## config.mk

```make
export PLATFORM = ihp-sg13g2
export DESIGN_NAME = time_edit_ctrl_flat
export DESIGN_NICKNAME = d
export VERILOG_FILES = /design/src/rtl/time_edit_if.sv /design/src/rtl/time_edit_ctrl.sv /design/src/flat_wrapper.sv
export SDC_FILE = /design/constraint.sdc
export NUM_CORES = 1
export LEC_CHECK = 0
export ABC_AREA = 0
export ABC_CLOCK_PERIOD_IN_PS = 5500
export BUFFER_PORTS_ARGS = -buffer_cell sg13g2_buf_4
export CAP_MARGIN = 25
export CORE_UTILIZATION = 55
export CTS_CLUSTER_DIAMETER = 30
export DETAILED_ROUTE_END_ITERATION = 10
export PLACE_DENSITY_LB_ADDON = 0.08
export SLEW_MARGIN = 20
export SYNTH_ARGS = -nofsm -noshare
export SYNTH_HDL_FRONTEND = slang
export SYNTH_SLANG_ARGS = --single-unit
export TNS_END_PERCENT = 30
```

## constraint.sdc

```tcl
create_clock -name clk -period 5.5 [get_ports clk]
set_input_delay 0.825 -clock clk [delete_from_list [all_inputs] [get_ports clk]]
set_output_delay 0.825 -clock clk [all_outputs]
set_load 0.02 [all_outputs]
```

## src/rtl/time_edit_if.sv

```systemverilog
// time_edit_if: button, RTC snapshot and digit write-back signals of the time editor.
interface time_edit_if;
  logic btn_edit, btn_next, btn_up, btn_down;
  logic [47:0] rtc_digits;
  logic [11:0] field_sel;
  logic busy, wr_en, done;
  logic [3:0] wr_addr, wr_data;
  modport master(
    output btn_edit, btn_next, btn_up, btn_down, rtc_digits,
    input field_sel, busy, wr_en, wr_addr, wr_data, done
  );
  modport slave(
    input btn_edit, btn_next, btn_up, btn_down, rtc_digits,
    output field_sel, busy, wr_en, wr_addr, wr_data, done
  );
endinterface

```

## src/rtl/time_edit_ctrl.sv

```systemverilog
// time_edit_ctrl: button-driven RTC digit editor with shadow registers and sequential write-back.
// Define EDIT_TIMEOUT_EN to abort an idle edit session after TIMEOUT_CYCLES cycles.
module time_edit_ctrl #(
  parameter logic [31:0] TIMEOUT_CYCLES = 32'd500_000_000
) (
  input logic clk,
  input logic reset,
  time_edit_if.slave bus
);
  typedef enum logic [1:0] {IDLE, EDIT, COMMIT} state_t;
  state_t state;
  logic [3:0] prev, btn, edge_v;
  logic [11:0][3:0] shadow;
  logic [3:0] cursor, nxt, cur_val, cur_max, new_val, unit_idx, unit_max;
  logic tens_field;
`ifdef EDIT_TIMEOUT_EN
  logic [31:0] idle_cnt;
`endif
  // Units limits depend on the paired tens digit passed in as tens.
  function automatic logic [3:0] field_max(input logic [3:0] f, input logic [3:0] tens);
    case (f)
      4'd1, 4'd3: field_max = 4'd5;
      4'd5: field_max = 4'd2;
      4'd7: field_max = 4'd3;
      4'd9: field_max = 4'd1;
      4'd4: field_max = tens == 4'd2 ? 4'd3 : 4'd9;
      4'd6: field_max = tens == 4'd3 ? 4'd1 : 4'd9;
      4'd8: field_max = tens == 4'd1 ? 4'd2 : 4'd9;
      default: field_max = 4'd9;
    endcase
  endfunction
  // edge_v bits: {edit, next, up, down}
  always_comb begin
    btn = {bus.btn_edit, bus.btn_next, bus.btn_up, bus.btn_down};
    edge_v = btn & ~prev;
    nxt = cursor == 4'd11 ? 4'd0 : cursor + 4'd1;
    cur_val = shadow[cursor];
    cur_max = field_max(cursor, shadow[{cursor[3:1], 1'b1}]);
    new_val = edge_v[1] ? (cur_val >= cur_max ? 4'd0 : cur_val + 4'd1)
                        : (cur_val == 4'd0 ? cur_max : cur_val - 4'd1);
    tens_field = cursor == 4'd5 || cursor == 4'd7 || cursor == 4'd9;
    unit_idx = {cursor[3:1], 1'b0};
    unit_max = field_max(unit_idx, new_val);
  end
  always_ff @(posedge clk) begin
    if (reset) begin
      state <= IDLE;
      cursor <= '0;
      shadow <= '0;
      prev <= '0;
      bus.field_sel <= '0;
      bus.busy <= 1'b0;
      bus.wr_en <= 1'b0;
      bus.wr_addr <= '0;
      bus.wr_data <= '0;
      bus.done <= 1'b0;
`ifdef EDIT_TIMEOUT_EN
      idle_cnt <= '0;
`endif
    end else begin
      prev <= btn;
      bus.done <= 1'b0;
      case (state)
        IDLE: if (edge_v[3]) begin
          state <= EDIT;
          shadow <= bus.rtc_digits;
          cursor <= '0;
          bus.field_sel <= 12'd1;
          bus.busy <= 1'b1;
        end
        EDIT: begin
          if (edge_v[3]) begin
            state <= COMMIT;
            bus.field_sel <= '0;
            bus.wr_en <= 1'b1;
            bus.wr_addr <= '0;
            bus.wr_data <= shadow[0];
          end else if (edge_v[2]) begin
            cursor <= nxt;
            bus.field_sel <= 12'd1 << nxt;
          end else if (edge_v[1] ^ edge_v[0]) begin
            shadow[cursor] <= new_val;
            if (tens_field && shadow[unit_idx] > unit_max) shadow[unit_idx] <= unit_max;
          end
`ifdef EDIT_TIMEOUT_EN
          if (|edge_v) idle_cnt <= '0;
          else if (idle_cnt == TIMEOUT_CYCLES - 32'd1) begin
            state <= IDLE;
            idle_cnt <= '0;
            bus.field_sel <= '0;
            bus.busy <= 1'b0;
          end else idle_cnt <= idle_cnt + 32'd1;
`endif
        end
        default: if (bus.wr_addr == 4'd11) begin
          state <= IDLE;
          bus.busy <= 1'b0;
          bus.wr_en <= 1'b0;
          bus.wr_addr <= '0;
          bus.wr_data <= '0;
          bus.done <= 1'b1;
        end else begin
          bus.wr_addr <= bus.wr_addr + 4'd1;
          bus.wr_data <= shadow[bus.wr_addr + 4'd1];
        end
      endcase
    end
  end
endmodule

```

## src/flat_wrapper.sv

```systemverilog
// flat-port wrapper written by rule: the top's interface ports become plain ports
module time_edit_ctrl_flat 
#(
  parameter logic [31:0] TIMEOUT_CYCLES = 32'd500_000_000
)
  (clk, reset, bus_btn_edit, bus_btn_next, bus_btn_up, bus_btn_down, bus_rtc_digits, bus_field_sel, bus_busy, bus_wr_en, bus_wr_addr, bus_wr_data, bus_done);
  time_edit_if bus_i ();
  input logic clk;
  input logic reset;
  input wire logic [$bits(bus_i.btn_edit)-1:0] bus_btn_edit;
  input wire logic [$bits(bus_i.btn_next)-1:0] bus_btn_next;
  input wire logic [$bits(bus_i.btn_up)-1:0] bus_btn_up;
  input wire logic [$bits(bus_i.btn_down)-1:0] bus_btn_down;
  input wire logic [$bits(bus_i.rtc_digits)-1:0] bus_rtc_digits;
  output wire logic [$bits(bus_i.field_sel)-1:0] bus_field_sel;
  output wire logic [$bits(bus_i.busy)-1:0] bus_busy;
  output wire logic [$bits(bus_i.wr_en)-1:0] bus_wr_en;
  output wire logic [$bits(bus_i.wr_addr)-1:0] bus_wr_addr;
  output wire logic [$bits(bus_i.wr_data)-1:0] bus_wr_data;
  output wire logic [$bits(bus_i.done)-1:0] bus_done;
  assign bus_i.btn_edit = bus_btn_edit;
  assign bus_i.btn_next = bus_btn_next;
  assign bus_i.btn_up = bus_btn_up;
  assign bus_i.btn_down = bus_btn_down;
  assign bus_i.rtc_digits = bus_rtc_digits;
  assign bus_field_sel = bus_i.field_sel;
  assign bus_busy = bus_i.busy;
  assign bus_wr_en = bus_i.wr_en;
  assign bus_wr_addr = bus_i.wr_addr;
  assign bus_wr_data = bus_i.wr_data;
  assign bus_done = bus_i.done;
  time_edit_ctrl #(.TIMEOUT_CYCLES(TIMEOUT_CYCLES)) u_core (.clk(clk), .reset(reset), .bus(bus_i));
endmodule
```

==> impl_metrics.tcl, run 1 <==
set metrics [dict create \
    outcome "finished with violations" \
    rows 36 \
    clk_pin_slew_ns 0.03 \
    r2r_end "u_core.shadow[19]" \
    fin_crit_sh 0.607 \
    numPortBuffers 76 \
    drive_above_1_share 0.101 \
    vias 6542 \
    crit_slowest_cell "a221oi_1" \
    place_congestion 0.610 \
    postCtsSetupRepairBufs 0 \
    wirelength_um 28900 \
    rsz0062_at_grt "no" \
    end_kind "flop" \
    violations "max-fanout violations" \
    vdd_drop_max_uv 3020 \
    cp-start-kind "flop" \
    antenna_found_initial 0 \
    cts_buffers 17 \
    maxSlewViolCount 0 \
    syn_area_per_cell_sq_um 13.9 \
    synth.area.top_cells "dfrbpq_1, o21ai_1, a221oi_1" \
    pin_count 77 \
    dr.first_iter.drc_count 924 \
    crit_type "flop to flop" \
    cts_tree "done" \
    clockBufferDepth 2 \
    routed_via_density 6.75 \
    worst_slack_ns 2.16 \
    hold_start "u_core.bus.wr_en" \
    crit_arrival_ns 3.49 \
    crit_fanout 8 \
    dieWidth_um 176 \
    grt-ovfl-total 0 \
    ys_seq_elements 81 \
    hold_depth 2 \
    crit_required_ns 5.65 \
    dieArea_sq_um 30800 \
    yosysSeqAreaShare 0.365 \
    netlist_instances 782 \
    max_freq_mhz 299 \
    drv_fanout 1 \
    drv_cap 0 \
    cts_resized 0 \
    clock_skew_ns 0.00591 \
    cts_root_buf "buf_8" \
    fp.dieH_um 176 \
    yosysUniqueCellTypes 34 \
    report.final.setup_viol 0 \
    route.detailed.drc 0 \
    crit_chain "buf_1 -> buf_1 -> buf_1 -> o21ai_1 -> a221oi_1 -> nand2_2 -> mux2_1 -> a221oi_1 -> and4_1 -> a21o_1 -> a21oi_1 -> o21ai_1 -> o21ai_1 -> nand2b_1 -> a221oi_1" \
    hp-class "flop to flop" \
    hold_viol 0 \
    synth_top_area_frac 0.365 \
    hold_buffers 0 \
    cellLeakagePower_nw 446 \
    yosys.area.top_type "dfrbpq_1" \
    nNetsFinal 1010 \
    htree_levels 4 \
    clk_latency_ns 0.30 \
    dp_hpwl_um 23600 \
    r2r.worst_path.cells 15 \
    reg2reg_slack_ns 2.16 \
    n_fill_cell 932 \
    cpLargestDelayFamily "compound AO/OA/AOI/OAI gates" \
    tap_cells 0 \
    powerDensity_nw_per_um2 141 \
    cts_sinks 81 \
    syn_to_final_growth_pct 21.2 \
    grt.total_usage 0.127 \
    detail_route.wl_per_cell_um 29.9 \
    grt_pass1_vias 6249 \
    initial_utilization 0.570 \
    yosysWarnings 1 \
    diodes 0 \
    syn_area_sq_um 10900 \
    timing.critical_path.buf_inv 3 \
    regToRegStartpoint "u_core.cursor[1]" \
    place_ws_ns 2.29 \
    grt_pass1_wl_um 44000 \
    whs_endpoint "u_core.bus.wr_en" \
    core_area_sq_um 19100 \
    antenna_left 0 \
    tightest_slew_ns 0.591 \
    slowest_delay_ns 0.44 \
    final.min_clock_period_ns 3.34 \
    dr.pass1.iters 5 \
    grt_start_max_net_pins 17 \
    setup_tns_ns 0 \
    slew_headroom 0.764 \
]
[synth_stat cells]
cell	count
and4_1	4
nor4_1	1
nor2b_1	22
a21o_1	12
buf_16	3
mux2_1	21
o21ai_1	91
inv_1	50
a21oi_1	39
nor3_2	1
or2_1	12
nand3b_1	4
xnor2_1	3
tiehi	1
or4_1	1
mux4_1	9
nand2b_1	17
and2_1	19
nor2_2	2
buf_1	51
nand3_1	23
a221oi_1	51
buf_4	4
buf_8	3
nor2_1	80
nand2_1	98
and3_2	1
nand4_1	10
nand2_2	1
a22oi_1	34
buf_2	5
dfrbpq_1	81
nor3_1	19
and3_1	9
[worst max-delay path by stage]
stage | from | endpoint | cells past startpoint
2_1_floorplan | bus_btn_up | u_core.shadow[17] | 13
3_3_place_gp | u_core.cursor[1] | u_core.shadow[17] | 16
3_5_place_dp | u_core.cursor[1] | u_core.shadow[19] | 16
4_1_cts | u_core.cursor[1] | u_core.shadow[19] | 16
5_1_grt | u_core.cursor[1] | u_core.shadow[19] | 15
6_report | u_core.cursor[1] | u_core.shadow[19] | 15
[flip-flops by register name, indices dropped and copies added, names as in the netlist]
name                  count
u_core.bus.busy           1
u_core.bus.done           1
u_core.bus.field_sel     12
u_core.bus.wr_addr        4
u_core.bus.wr_data        4
u_core.bus.wr_en          1
u_core.cursor             4
u_core.prev               4
u_core.shadow            48
u_core.state              2
[cell families after synthesis]
| group | share of synthesized area |
|---|---|
| xor gates and xnor gates | 0.00401 |
| other | 0.000668 |
| buffers and inverters | 0.0877 |
| DFF | 0.365 |
| and+or+nand+nor | 0.251 |
| AOI/OAI and AO/OA | 0.225 |
| muxes | 0.0666 |
[worst reg2reg max path, stage delays in order, from the launching register on]
cell	delay (ns)
dfrbpq_1	0.22
buf_1	0.15
buf_1	0.20
buf_1	0.23
o21ai_1	0.13
a221oi_1	0.44
nand2_2	0.20
mux2_1	0.17
a221oi_1	0.29
and4_1	0.22
a21o_1	0.11
a21oi_1	0.08
o21ai_1	0.32
o21ai_1	0.19
nand2b_1	0.13
a221oi_1	0.13
[stage by stage]
step | cell area [sq um] | utilization | hold slack, ns | cells | total power [mW]
5_1_grt | 13200 | 0.691 | 0.314 | 969 | 1.92
3_5_place_dp | 12300 | 0.647 | 0.280 | 937 | 1.21
4_1_cts | 13200 | 0.691 | 0.288 | 969 | 1.86
2_1_floorplan | 11400 | - | 0.280 | 862 | 1.10
6_report | 13200 | 0.691 | 0.284 | 969 | 1.86
3_3_place_gp | 12300 | 0.647 | 0.277 | 937 | 1.20
[layer usage]
layer | up-vias | wire length, um | track usage
Metal1 | 3129 | - | -
Metal4 | 8 | 2090 | 0.00337
Metal3 | 357 | 13300 | 0.205
Metal5 | - | 24 | 0
Metal2 | 3048 | 13500 | 0.312
[cell type report]
class	instances	area [sq um]	share of cell area
clock inverters	15	81.6	0.00620
inverters	50	272	0.0207
repair buffers	141	1570	0.120
clock buffers	17	749	0.0569
flip-flops and latches	81	3970	0.301
tie cells	81	588	0.0446
multi-input cells	584	5940	0.451
[placed cells by master (no fill, tap or decap), drive strengths merged]
master and count:
nor4 1, o21ai 91, nor2b 22, a21o 12, or4 1, a22oi 34, nand3 23, or2 12
tiehi 81, nand2b 17, xnor2 3, dfrbpq 81, and3 10, nor3 20, nand2 99, and2 19
a221oi 51, and4 4, buf 158, a21oi 39, inv 65, mux2 21, nand4 10, nand3b 4
nor2 82, mux4 9
[power breakdown]
part	total (mW)	internal, mW	switching, mW
Combinational	0.313	0.119	0.193
Clock	0.649	0.443	0.205
Sequential	0.901	0.863	0.0372
Power figures use the tool's default switching activity.
==> inputs of run 2 (changes only) <==
--- a/config.mk
+++ b/config.mk
@@ -6,10 +6,10 @@
 export NUM_CORES = 1
 export LEC_CHECK = 0
 export ABC_AREA = 0
-export ABC_CLOCK_PERIOD_IN_PS = 5500
+export ABC_CLOCK_PERIOD_IN_PS = 2900
 export BUFFER_PORTS_ARGS = -buffer_cell sg13g2_buf_4
 export CAP_MARGIN = 25
-export CORE_UTILIZATION = 55
+export CORE_UTILIZATION = 54
 export CTS_CLUSTER_DIAMETER = 30
 export DETAILED_ROUTE_END_ITERATION = 10
 export PLACE_DENSITY_LB_ADDON = 0.08
==> constraint.sdc (replaced) <==
create_clock -name clk -period 2.9 [get_ports clk]
set_input_delay 0.435 -clock clk [delete_from_list [all_inputs] [get_ports clk]]
set_output_delay 0.435 -clock clk [all_outputs]
set_load 0.02 [all_outputs]
==> impl_metrics.tcl, run 2 (same netlist as run 1, synthesis figures left out) <==
set metrics [dict create \
    dr.pass1.iters 4 \
    whs_endpoint "u_core.bus.wr_en" \
    hp-class "flop to flop" \
    maxSlewViolCount 0 \
    reg.largest.list "u_core.shadow: 48 flops, u_core.bus.field_sel: 12 flops" \
    cts_sinks 81 \
    crit_type "flop to flop" \
    dr.first_iter.drc_count 560 \
    reg2reg_slack_ns 0.11 \
    pin_count 77 \
    cp-start-kind "flop" \
    grt_pass1_vias 6403 \
    outcome "finished with violations" \
    drive_above_1_share 0.110 \
    violations "max-fanout violations" \
    vdd_drop_max_uv 3560 \
    regToRegStartpoint "u_core.cursor[0]" \
    cts_buffers 17 \
    crit_fanout 8 \
    crit_arrival_ns 2.97 \
    end_kind "flop" \
    antenna_found_initial 0 \
    fp.dieH_um 177 \
    place_ws_ns 0.194 \
    placed_area_sq_um 12400 \
    hold_buffers 0 \
    numPortBuffers 76 \
    cellLeakagePower_nw 471 \
    grt_pass1_wl_um 44400 \
    fin_crit_sh 0.960 \
    diodes 0 \
    design_area_sq_um 13300 \
    r2r.worst_path.cells 14 \
    cts_tree "done" \
    grt.total_usage 0.126 \
    nNetsFinal 1030 \
    hold_viol 0 \
    rows 37 \
    drv_fanout 1 \
    cts_root_buf "buf_8" \
    power_mw 3.55 \
    hold_start "u_core.bus.wr_en" \
    placedCellCount 950 \
    layout_commonest_cell "nand2_1" \
    regMostFlops "u_core.shadow" \
    place_congestion 0.567 \
    clockBufferDepth 2 \
    hold_depth 2 \
    routed_via_density 6.70 \
    route.detailed.drc 0 \
    dieArea_sq_um 31300 \
    antenna_left 0 \
    final.min_clock_period_ns 2.79 \
    final_cell_mix "nand2_1, o21ai_1, dfrbpq_1, tiehi, nor2_1" \
    report.final.setup_viol 0 \
    dieWidth_um 177 \
    grt-ovfl-total 0 \
    clk_pin_slew_ns 0.03 \
    vias 6622 \
    final-instance-count-excl-fill 989 \
    clk_latency_ns 0.30 \
    grt_start_max_net_pins 17 \
    r2r_end "u_core.shadow[17]" \
    drv_cap 0 \
    largest_reg_flops 48 \
    syn_to_final_growth_pct 22.8 \
    worst_slack_ns 0.115 \
    clock_skew_ns 0.0120 \
    tightest_slew_ns 0.570 \
    detail_route.wl_per_cell_um 29.2 \
    wirelength_um 28900 \
    dp_hpwl_um 23400 \
    powerDensity_nw_per_um2 266 \
    initial_utilization 0.550 \
    max_freq_mhz 359 \
    slew_headroom 0.773 \
    htree_levels 4 \
    core_area_sq_um 19700 \
    crit_required_ns 3.09 \
    tap_cells 0 \
    n_fill_cell 1032 \
]
## run 2: layout make-up
| class | count | area (sq um) | area share |
|---|---|---|---|
| clock buffers | 17 | 749 | 0.0562 |
| repair buffers | 161 | 1740 | 0.130 |
| clock inverters | 15 | 81.6 | 0.00612 |
| inverters | 50 | 272 | 0.0204 |
| tie cells | 81 | 588 | 0.0441 |
| multi-input cells | 584 | 5940 | 0.445 |
| flip-flops and latches | 81 | 3970 | 0.297 |
## run 2: metal layers
| metal | wire, um | GRT usage | vias up |
|---|---|---|---|
| Metal1 | - | - | 3170 |
| Metal3 | 12900 | 0.202 | 384 |
| Metal2 | 13400 | 0.308 | 3048 |
| Metal4 | 2510 | 0.00666 | 20 |
| Metal5 | 131 | 0 | - |
## run 2: repair_timing
| item | CTS | global route |
|---|---|---|
| hold endpoints to repair | 0 | 0 |
| setup endpoints to repair | 0 | 22 |
| setup buffers | 0 | 7 |
| gates resized for setup | 0 | 5 |
## run 2: report_power, final
group | switching (mW) | total, mW | internal (mW)
Sequential | 0.0694 | 1.71 | 1.64
Combinational | 0.368 | 0.606 | 0.238
Clock | 0.395 | 1.24 | 0.841
## run 2: worst max-delay path by stage
stage                     start                end  slack [ns]  depth (start not counted)
5_1_grt        u_core.cursor[0]  u_core.shadow[34]      -0.003                         15
6_report       u_core.cursor[0]  u_core.shadow[17]        0.11                         14
3_5_place_dp   u_core.cursor[0]  u_core.shadow[34]        0.19                         14
2_1_floorplan  u_core.cursor[1]  u_core.shadow[17]        0.56                         18
3_3_place_gp   u_core.cursor[1]  u_core.shadow[34]        0.30                         15
4_1_cts        u_core.cursor[0]  u_core.shadow[34]        0.18                         14
## run 2: metrics by stage
step	hold slack, ns	util	setup TNS, ns
floorplan	0.280	-	0
finish	0.284	0.676	0
global route	0.281	0.676	-0.00308
detailed placement	0.281	0.631	0
CTS	0.280	0.673	0
global placement	0.274	0.631	0
## run 2: critical path, cell delays in order (launching register included)
cell and delay [ns]:
dfrbpq_1 0.26, buf_1 0.15, nor3_1 0.25, a22oi_1 0.22, a221oi_1 0.38, and4_1 0.24
or4_1 0.11, and3_2 0.18, nand3_1 0.09, o21ai_1 0.16, o21ai_1 0.14, buf_1 0.14
o21ai_1 0.13, nand2_1 0.09, a21o_1 0.12
